### src/rtl/isram_pkg.sv
// ----------------------------------------------------------------------------
// isram_pkg
//
// Shared definitions for the instruction-SRAM fetch front end.
//   ILEN              : width of one RV32 instruction
//   WORD_W            : width of one isram read word (two instructions)
//   BANK_LO / BANK_HI : lane index of each bank inside a 64-bit read word
//   DEFAULT_RESET_PC  : fetch PC used after reset unless overridden
//   lane_t            : which lanes of an in-flight read are pushed
//   fetch_entry_t     : one FIFO entry, an instruction tagged with its PC
// ----------------------------------------------------------------------------
package isram_pkg;

    localparam int ILEN   = 32;
    localparam int WORD_W = 64;

    localparam int BANK_LO = 0;
    localparam int BANK_HI = 1;

    localparam logic [31:0] DEFAULT_RESET_PC = 32'h0000_0000;

    // A read always returns a full 64-bit word.  A fetch PC with bit 2 clear
    // uses both instructions of the word; with bit 2 set only the upper one.
    typedef enum logic {
        LANE_BOTH = 1'b0,
        LANE_HI   = 1'b1
    } lane_t;

    typedef struct packed {
        logic [ILEN-1:0] pc;
        logic [ILEN-1:0] instr;
    } fetch_entry_t;

    // Base address of the 64-bit word that contains pc.
    function automatic logic [31:0] word_base(input logic [31:0] pc);
        return pc & 32'hFFFF_FFF8;
    endfunction

    // Fetch PC that follows a read at pc: the start of the next word, so an
    // odd (bit 2 set) PC advances by 4 and an even one by 8.  Wraps at 2^32.
    function automatic logic [31:0] next_fetch_pc(input logic [31:0] pc);
        return word_base(pc) + 32'd8;
    endfunction

endpackage

### src/rtl/isfetch_fifo.sv
// ----------------------------------------------------------------------------
// isfetch_fifo
//
// Circular instruction queue for the fetch front end.  Accepts up to two
// entries per cycle (first, then second, in order) and releases one entry
// per cycle from the head.
//
// Ports:
//   clk          : clock, rising edge
//   rst          : synchronous active-high reset
//   flush        : empties the queue this edge; wins over push and pop
//   push_first   : write first_entry at the tail
//   push_second  : write second_entry behind first_entry (needs push_first)
//   first_entry  : entry written by push_first
//   second_entry : entry written by push_second
//   pop          : consume the head entry (ignored when empty)
//   head         : head entry, all zeros when the queue is empty
//   count        : number of valid entries, 0..DEPTH
// ----------------------------------------------------------------------------
module isfetch_fifo
    import isram_pkg::*;
#(
    parameter int DEPTH = 4
) (
    input  logic                         clk,
    input  logic                         rst,
    input  logic                         flush,
    input  logic                         push_first,
    input  logic                         push_second,
    input  fetch_entry_t                 first_entry,
    input  fetch_entry_t                 second_entry,
    input  logic                         pop,
    output fetch_entry_t                 head,
    output logic [$clog2(DEPTH+1)-1:0]   count
);

    localparam int CW = $clog2(DEPTH + 1);
    localparam int PW = $clog2(DEPTH);

    fetch_entry_t   mem [DEPTH];
    logic [PW-1:0]  rd_ptr;
    logic [PW-1:0]  wr_ptr;
    logic           do_pop;
    logic [1:0]     push_num;

    // A flush discards everything, so a pop in the same cycle is meaningless.
    assign do_pop   = pop && (count != '0) && !flush;
    assign push_num = {1'b0, push_first} + {1'b0, push_second};

    // Storage carries no reset: an entry is only ever read after it has been
    // written, and the head is masked to zero whenever the queue is empty.
    always_ff @(posedge clk) begin
        if (push_first && !flush) begin
            mem[wr_ptr] <= first_entry;
        end
        if (push_second && !flush) begin
            mem[wr_ptr + PW'(1)] <= second_entry;
        end
    end

    // Pointers wrap naturally because DEPTH is a power of two; the count is
    // the only thing that distinguishes a full queue from an empty one.
    always_ff @(posedge clk) begin
        if (rst || flush) begin
            rd_ptr <= '0;
            wr_ptr <= '0;
            count  <= '0;
        end else begin
            wr_ptr <= wr_ptr + PW'(push_num);
            if (do_pop) begin
                rd_ptr <= rd_ptr + PW'(1);
            end
            count <= count + CW'(push_num) - CW'(do_pop);
        end
    end

    assign head = (count != '0) ? mem[rd_ptr] : '0;

endmodule

### src/rtl/isram_fetch.sv
// ----------------------------------------------------------------------------
// isram_fetch
//
// Instruction-fetch front end for the two-bank 64-bit instruction SRAM.
// Each read returns one 64-bit word that is split into one or two RV32
// instructions, queued in isfetch_fifo and handed to decode over valid/ready.
// A redirect flushes the queue, drops any read in flight and restarts fetch.
//
// Build option:
//   ISFETCH_BANK_GATE_EN : when defined, only the banks actually needed by a
//                          read are selected (bank0 is skipped for a fetch
//                          PC with bit 2 set).  When undefined both banks are
//                          selected on every read.  The queued instructions
//                          are the same either way.
//
// Ports:
//   clk            : clock, rising edge
//   rst            : synchronous active-high reset, highest priority
//   redirect_valid : restart fetch at redirect_pc
//   redirect_pc    : new fetch PC, bits [1:0] ignored
//   instr_valid    : queue head holds an instruction
//   instr_ready    : decode accepts the head
//   instr_data     : instruction at the head
//   instr_pc       : PC of instr_data
//   isram_csn0     : bank0 (low word) select, active low
//   isram_csn1     : bank1 (high word) select, active low
//   isram_wen      : write enable, active low, tied inactive
//   isram_addr     : 64-bit word index of the read
//   isram_dout     : read data, valid the cycle after the select
// ----------------------------------------------------------------------------
module isram_fetch
    import isram_pkg::*;
#(
    parameter int          AW       = 16,
    parameter int          DEPTH    = 4,
    parameter logic [31:0] RESET_PC = DEFAULT_RESET_PC
) (
    input  logic              clk,
    input  logic              rst,
    input  logic              redirect_valid,
    input  logic [31:0]       redirect_pc,
    output logic              instr_valid,
    input  logic              instr_ready,
    output logic [ILEN-1:0]   instr_data,
    output logic [31:0]       instr_pc,
    output logic              isram_csn0,
    output logic              isram_csn1,
    output logic              isram_wen,
    output logic [AW-1:0]     isram_addr,
    input  logic [WORD_W-1:0] isram_dout
);

    localparam int CW = $clog2(DEPTH + 1);

    // A read may bring back two instructions, so it is only started when the
    // queue is guaranteed to have room for both.
    localparam int ISSUE_MIN_FREE = 2;

    logic [31:0]   pc;
    logic          inflight;
    lane_t         infl_lane;
    logic [31:0]   infl_pc;

    logic [CW-1:0] count;
    fetch_entry_t  head;
    fetch_entry_t  first_entry;
    fetch_entry_t  second_entry;
    logic          push_first;
    logic          push_second;
    logic          pop;
    logic          issue;
    logic [1:0]    infl_words;
    logic [31:0]   used_slots;

    // Slots already spoken for: entries in the queue plus the words of the
    // read in flight, which land this cycle.  Pops in the current cycle are
    // not credited, which keeps the check simple and still allows one
    // instruction per cycle to stream through a four-entry queue.
    always_comb begin
        infl_words = 2'd0;
        if (inflight) begin
            infl_words = (infl_lane == LANE_BOTH) ? 2'd2 : 2'd1;
        end
    end

    assign used_slots = 32'(count) + 32'(infl_words);
    assign issue      = !rst && !redirect_valid
                        && (used_slots + 32'(ISSUE_MIN_FREE) <= 32'(DEPTH));

    // The address is parked at zero when idle so the bus is quiet.
    assign isram_addr = issue ? pc[AW+2:3] : '0;
    assign isram_wen  = 1'b1;

`ifdef ISFETCH_BANK_GATE_EN
    // Bank0 holds the low instruction, which an odd fetch PC never uses.
    assign isram_csn0 = issue ? pc[2] : 1'b1;
    assign isram_csn1 = !issue;
`else
    assign isram_csn0 = !issue;
    assign isram_csn1 = !issue;
`endif

    // Turn the returning word into queue entries.  The low instruction always
    // goes first so the queue stays in program order; a high-only read puts
    // its single instruction in the first slot.
    always_comb begin
        push_first  = inflight && !redirect_valid && !rst;
        push_second = push_first && (infl_lane == LANE_BOTH);
        second_entry = '{pc:    infl_pc + 32'd4,
                         instr: isram_dout[BANK_HI*ILEN +: ILEN]};
        if (infl_lane == LANE_BOTH) begin
            first_entry = '{pc:    infl_pc,
                            instr: isram_dout[BANK_LO*ILEN +: ILEN]};
        end else begin
            first_entry = second_entry;
        end
    end

    assign pop = instr_valid && instr_ready;

    // Fetch state.  Reset beats redirect, and redirect beats a new read; a
    // redirect also forgets the read in flight so its data is never pushed.
    always_ff @(posedge clk) begin
        if (rst) begin
            pc        <= RESET_PC & 32'hFFFF_FFFC;
            inflight  <= 1'b0;
            infl_lane <= LANE_BOTH;
            infl_pc   <= '0;
        end else if (redirect_valid) begin
            pc       <= redirect_pc & 32'hFFFF_FFFC;
            inflight <= 1'b0;
        end else if (issue) begin
            pc        <= next_fetch_pc(pc);
            inflight  <= 1'b1;
            infl_lane <= pc[2] ? LANE_HI : LANE_BOTH;
            infl_pc   <= word_base(pc);
        end else begin
            inflight <= 1'b0;
        end
    end

    isfetch_fifo #(
        .DEPTH (DEPTH)
    ) u_fifo (
        .clk          (clk),
        .rst          (rst),
        .flush        (redirect_valid),
        .push_first   (push_first),
        .push_second  (push_second),
        .first_entry  (first_entry),
        .second_entry (second_entry),
        .pop          (pop),
        .head         (head),
        .count        (count)
    );

    assign instr_valid = (count != '0);
    assign instr_data  = head.instr;
    assign instr_pc    = head.pc;

endmodule
### config.mk
export PLATFORM = ihp-sg13g2
export DESIGN_NAME = isram_fetch
export DESIGN_NICKNAME = d
export VERILOG_FILES = /design/src/rtl/isram_pkg.sv /design/src/rtl/isfetch_fifo.sv /design/src/rtl/isram_fetch.sv
export SDC_FILE = /design/constraint.sdc
export NUM_CORES = 1
export LEC_CHECK = 0
export BUFFER_PORTS_ARGS = -buffer_cell sg13g2_buf_2
export CAP_MARGIN = 0
export CELL_PAD_IN_SITES_DETAIL_PLACEMENT = 1
export CELL_PAD_IN_SITES_GLOBAL_PLACEMENT = 2
export CORE_ASPECT_RATIO = 0.6
export CORE_MARGIN = 20
export CORE_UTILIZATION = 36
export DETAILED_ROUTE_END_ITERATION = 12
export PLACE_DENSITY = 0.76
export SLEW_MARGIN = 20
export SYNTH_ARGS = -nofsm -noshare
export SYNTH_HDL_FRONTEND = slang
export SYNTH_SLANG_ARGS = --single-unit
### constraint.sdc
create_clock -name clk -period 3.2 [get_ports clk]
set_clock_uncertainty 0.05 [all_clocks]
set_input_delay 0.16 -clock clk [delete_from_list [all_inputs] [get_ports clk]]
set_output_delay 0.16 -clock clk [all_outputs]
set_load 0.005 [all_outputs]
After elaboration in Yosys (flattened, before gate mapping)
Memories as Yosys holds them, arrays and structs flattened. A register that Yosys moved wholly into a read port is not among the register bits. Cells that the tools add are included. Widths: inputs -> output; s select.

Register bits after elaboration: 70. Logic and storage cells: 55. Input port bits: 100. RAM bits: 256. Memories: 1. Output and inout port bits: 84.

Reduce and logical (&&, ||, !) cells: 18. Muxes and demuxes: 15. Add/subtract/negate cells: 10. Magnitude comparators: 1. Bitwise operators: 2.

Memory list: u_fifo.mem (depth 4, width 64, read ports 1, clocked after Yosys merged registers in 1, wr ports 2, RTL line isfetch_fifo.sv:40) `fetch_entry_t mem [DEPTH];`.

Operators with widths (count): $mux 64 (2); $mux 32 (2); $add 32x3->32 const B (1); $add 32x4->32 const B (1); $mux 16 (1); $logic_and 1x1->1 (10); $mux 2 (4); $mux 1 (6); $add 4x2->5 const B (1); $le 5x3->1 const B (1); $add 2x1->2 const B (2); $add 3x2->4 (1); $add 3x2->3 (1); $logic_not 1->1 (3); $reduce_bool 3->1 (1); $sub 3x1->3 (1); $add 1x1->2 (1); $add 2x2->2 (1); $not 1->1 (2); $reduce_and 2->1 (1); $reduce_bool 2->1 (1); $reduce_or 2->1 (1); $logic_or 1x1->1 (1).

Longest topological paths before layout
Depth after elaboration: 8. Mapped depth: 10. Depth with buffers taken out: 6.

Cells and area by module
From an unflattened synthesis, not the netlist that was laid out.

Cells, all modules: 2012. Area total of the unflattened synthesis: 36365.8 µm².

By module, submodules not included: isfetch_fifo (seq. area each 12982.0 µm², area an instance 29912.2 µm², times used 1, cells each 1602); isram_fetch (seq. area each 2988.3 µm², area an instance 6453.6 µm², times used 1, cells each 410).

Least setup slack after synthesis
No wires, ideal clock.

Path kind: register to register. From: register pc[12]. To: register pc[23]. Stages on the path, launching flop included: 8. Clock period less this slack: 1261 ps. Path buffers: 2. Data arrival time: 1084 ps. Slack: 1939 ps. Data required time: 3023 ps. Library setup time: 127 ps. Cells stage by stage: dfrbpq_1 buf_8 nand4_1 buf_4 nor4_2 nand4_1 mux2_1 a21oi_2.

Cells in the longest elaborated chain, start to end: 3.

Ends and longest elaborated chain: start: declaration (RTL line isram_fetch.sv:59) `logic [31:0] pc;`; start signal: assignment (RTL line isram_fetch.sv:125) `pc <= RESET_PC & 32'hFFFF_FFFC;`; start signal: assignment (RTL line isram_fetch.sv:130) `pc <= redirect_pc & 32'hFFFF_FFFC;`; start signal: assignment (RTL line isram_fetch.sv:133) `pc <= next_fetch_pc(pc);`; $add 32x4->32 (RTL line isram_pkg.sv:42) `return word_base(pc) + 32'd8;`; $mux 32 (RTL line isram_fetch.sv:132) `end else if (issue) begin`; $mux 32 (RTL line isram_fetch.sv:129) `end else if (redirect_valid) begin`.

Every way passes these cells. The select of a mux whose other input is x is not followed. A chain may end at the register's enable or synchronous reset.

Worst setup path after layout
From: register inflight. To: output isram_addr[15].

Cells in the longest elaborated chain, start to end: 6.

Ends and longest elaborated chain: start: declaration (RTL line isram_fetch.sv:60) `logic inflight;`; start signal: assignment (RTL line isram_fetch.sv:126) `inflight <= 1'b0;`; start signal: assignment (RTL line isram_fetch.sv:131) `inflight <= 1'b0;`; start signal: assignment (RTL line isram_fetch.sv:134) `inflight <= 1'b1;`; $mux 2 (RTL line isram_fetch.sv:81) `if (inflight) begin`; $add 3x2->4 (RTL line isram_fetch.sv:86) `assign used_slots = 32'(count) + 32'(infl_words);`; $add 4x2->5 (RTL line isram_fetch.sv:88) `&& (used_slots + 32'(ISSUE_MIN_FREE) <= 32'(DEPTH));`; $le 5x3->1 (RTL line isram_fetch.sv:88); $logic_and 1x1->1 (RTL line isram_fetch.sv:88); $mux 16 (RTL line isram_fetch.sv:91) `assign isram_addr = issue ? pc[AW+2:3] : '0;`; end: declaration (RTL line isram_fetch.sv:49) `output logic [AW-1:0] isram_addr,`.

Every way passes these cells.

==> run metrics <==
run status completed; initial antenna violation count 0; Critical Path AT a little under 2 ns; Clk pwr share 0.346; Pleak roughly 2.8 uW; CTS tree done; main combinational cell family by area after synthesis multiplexers; pin count of the biggest net entering global routing 9; Compound-Gate Fraction of Synth Area 0.118; Reg2Reg Setup Slack 1.09 ns; final setup vio count 0; simple-gate area share of the yosys netlist 0.0906; final setup TNS 0 ns; max-fanout violation count 0; wire length per cell 33.1 um; xor and xnor area share after synthesis 0.0104; clock latency on the worst-skew pair 0.27 ns; Seq/Total Area, Yosys 0.534; r2r endpoint u_fifo.mem[1][9]$_DFFE_PP_; Switching Share 0.164; DP Area 32,800 sq um; Starting Density 0.369; path type of the worst min-delay path in2reg; Core Rows 57; kind of critical path reg2out; Fmax 466 MHz; Final Instance Area 35,200 sq um; area of the core slightly below 80,000 sq um; Critical Path RT 2.99 ns; Cells after Synth 1,453; Slew headroom 0.733; r2r startpoint infl_lane$_SDFFE_PP0P_; HPWL Detailed 52.7 mm; WHS Path Cells 3; CP max FO 8; Mapped Area 29,200 sq um; vias in the first global route 13,600; Setup crit start kind flop; htree depth 3; Synth cell types 36; #FFs+latches synth 318; ANT nets after route 0; vias per cell 5.86; RSZ-0062 raised after global routing no; hold path start redirect_pc[16]; # Max-Cap Violations 0; # IOs 184; first-pass GRT wire length 102 mm; Pwr per Cell Area ~280 nW/um^2; ANT cells 0; sw power 1630 uW; DIE HEIGHT 261 um; Final Cycle Share 0.671; number of synthesis warnings 1; global route overflow 0; worst reg2reg path depth 7; fin util 0.445; gpl congestion just under 0.5; Worst-path clk slew 0.02 ns; syn_area_per_cell 20.1 sq um; nets 2,136; Worst Setup End Kind primary output; Final Hold Violating Endpoints 0; Flop pwr share 0.588; Vias 11,900; Area Growth Syn to Fin 20.7%; die span in x 408 um; drt drc 0; Routed WL 67.3 mm; GRT Resource Usage Total 0.0820; clk sink count roughly 320; worst vdd ir 0.00368 V; P_int 8300 uW; drt pass-1 iters 4; combinational cell fraction of total power 0.066; worst slew pin tran roughly 0.67 ns; num tapcells 0; Final Max Tran Viols 0; CTS Buf Count 49; I/O Buffers between 150 and 200; postcts setup bufs 0; share of layout cells above drive strength 1 0.119; mux share of post-synthesis cell area 0.179; Power, Total 9930 uW; Period minus WS final 2.15 ns; drt initial violations 497; die area 106,000 sq um; buffer depth of the longest clock path 3; end point of the worst hold path pc[16]$_SDFFE_PP0P_; Synth Flop Type dfrbpq_1; root buffer cell buf_16
cell usage after synthesis, types with 2 or more instances:
| library cell | n | area share |
|---|---|---|
| dfrbpq_1 | 318 | 0.53 |
| mux2_1 | 157 | 0.098 |
| o21ai_1 | 153 | 0.048 |
| nand2_1 | 144 | 0.036 |
| a22oi_1 | 138 | 0.051 |
| inv_1 | 95 | 0.018 |
| nor2b_1 | 67 | 0.021 |
| mux4_1 | 62 | 0.081 |
| buf_1 | 59 | 0.015 |
| a21oi_1 | 57 | 0.018 |
| buf_2 | 36 | 0.011 |
| nor2_1 | 24 | 0.0060 |
| buf_4 | 19 | 0.0094 |
| buf_8 | 18 | 0.015 |
| nand4_1 | 15 | 0.0056 |
| nor3_1 | 13 | 0.0040 |
| xnor2_1 | 12 | 0.0060 |
| nand3_1 | 10 | 0.0031 |
| and2_1 | 9 | 0.0028 |
| xor2_1 | 9 | 0.0045 |
| nand2b_1 | 6 | 0.0019 |
| and3_1 | 5 | 0.0022 |
| nor4_1 | 5 | 0.0019 |
| or2_1 | 4 | 0.0012 |
| a21oi_2 | 3 | 0.0015 |
| nand3b_1 | 2 | 0.00087 |
| nor2_2 | 2 | 0.00075 |
| or3_1 | 2 | 0.00087 |
| or4_1 | 2 | 0.00099 |
timing repair:
item | CTS | global route
hold buffers | 11 | 0
hold endpoints to repair | 11 | 0
gates resized for setup | 0 | 0
logic make-up (layout without fill, tap and decap cells):
logic type      Yosys count  count (layout)
mux                     219             219
other cells               2             321
compound gates          352             352
flops                   318             318
simple gates            313             313
xor+xnor                 21              21
buf+inv                 228             491
worst max path at each step:
stage	startpoint	end	slack [ns]	cells after the start
floorplan	pc[12]$_SDFFE_PP0P_	pc[23]$_SDFFE_PP0P_	1.94	7
global placement	redirect_valid	u_fifo.mem[2][18]$_DFFE_PP_	0.95	9
detailed placement	redirect_valid	u_fifo.mem[2][7]$_DFFE_PP_	0.89	9
CTS	infl_lane$_SDFFE_PP0P_	u_fifo.mem[1][12]$_DFFE_PP_	0.97	7
global route	infl_lane$_SDFFE_PP0P_	u_fifo.mem[1][12]$_DFFE_PP_	0.81	7
finish	inflight$_SDFF_PP0_	isram_addr[15]	1.05	9
registers in the layout (all words and copies together), names as in the netlist, named ones only:
name           cells
u_fifo.wr_ptr      2
infl_pc           29
inflight           1
infl_lane          1
pc                30
u_fifo.count       3
u_fifo.rd_ptr      2
u_fifo.mem       248
placed cells by master (no fill, tap or decap), types with 3 or more instances in the layout:
cell	count
mux4_1	62
nor2b_1	67
buf_16	49
nor2_1	24
or2_1	4
dlygate4sd3_1	11
a22oi_1	138
nand4_1	15
nor3_1	13
buf_1	149
tiehi	319
inv_1	95
dfrbpq_1	318
o21ai_1	153
xnor2_1	12
and3_1	5
xor2_1	9
a21oi_1	57
and2_1	9
buf_2	184
nand2b_1	6
mux2_1	157
nor4_1	5
nand2_1	144
a21oi_2	3
nand3_1	10
worst max-delay path: stages (launching register included):
cell and delay, ns:
dfrbpq_1 0.22, buf_1 0.13, o21ai_1 0.21, and3_1 0.30
buf_2 0.18, buf_1 0.13, buf_1 0.17, nand2_1 0.19
inv_1 0.06, buf_2 0.08
metal layers:
| layer | GRT usage | up-vias | share of wire | wire length [um] |
|---|---|---|---|---|
| Metal1 | - | 6319 | - | - |
| Metal2 | 0.185 | 5496 | 0.52 | 34700 |
| Metal3 | 0.146 | 108 | 0.48 | 32300 |
| Metal4 | 0.000315 | 2 | 0.0053 | 354 |
| Metal5 | 0 | - | 0.000089 | 6 |
cell type report:
class                      instances  area [sq um]
tie                              321          2330
timing repair buffer             345          2940
fill                            5182         43900
inverter                          96           524
clock buffer                      49          2220
multi-input combinational        905         11600
sequential                       318         15600
clock inverter                     1          7.26
power groups by stage:
stage	clock (uW)	combinational (uW)	sequential, uW
after floorplan	0	469	5830
after global placement	0	629	5880
after detailed placement	0	643	5890
after CTS	3490	656	5840
after global routing	3630	727	5860
final	3430	654	5840
per-stage QoR:
stage               instances  setup slack (ns)  hold WS, ns
finish                   2035              1.05       0.0453
global route             2035             0.813      0.00784
CTS                      2035             0.969     0.000598
detailed placement       1974             0.891        0.229
global placement         1974             0.948        0.222
floorplan                1772              1.94        0.212
Power figures use the tool's default switching activity.
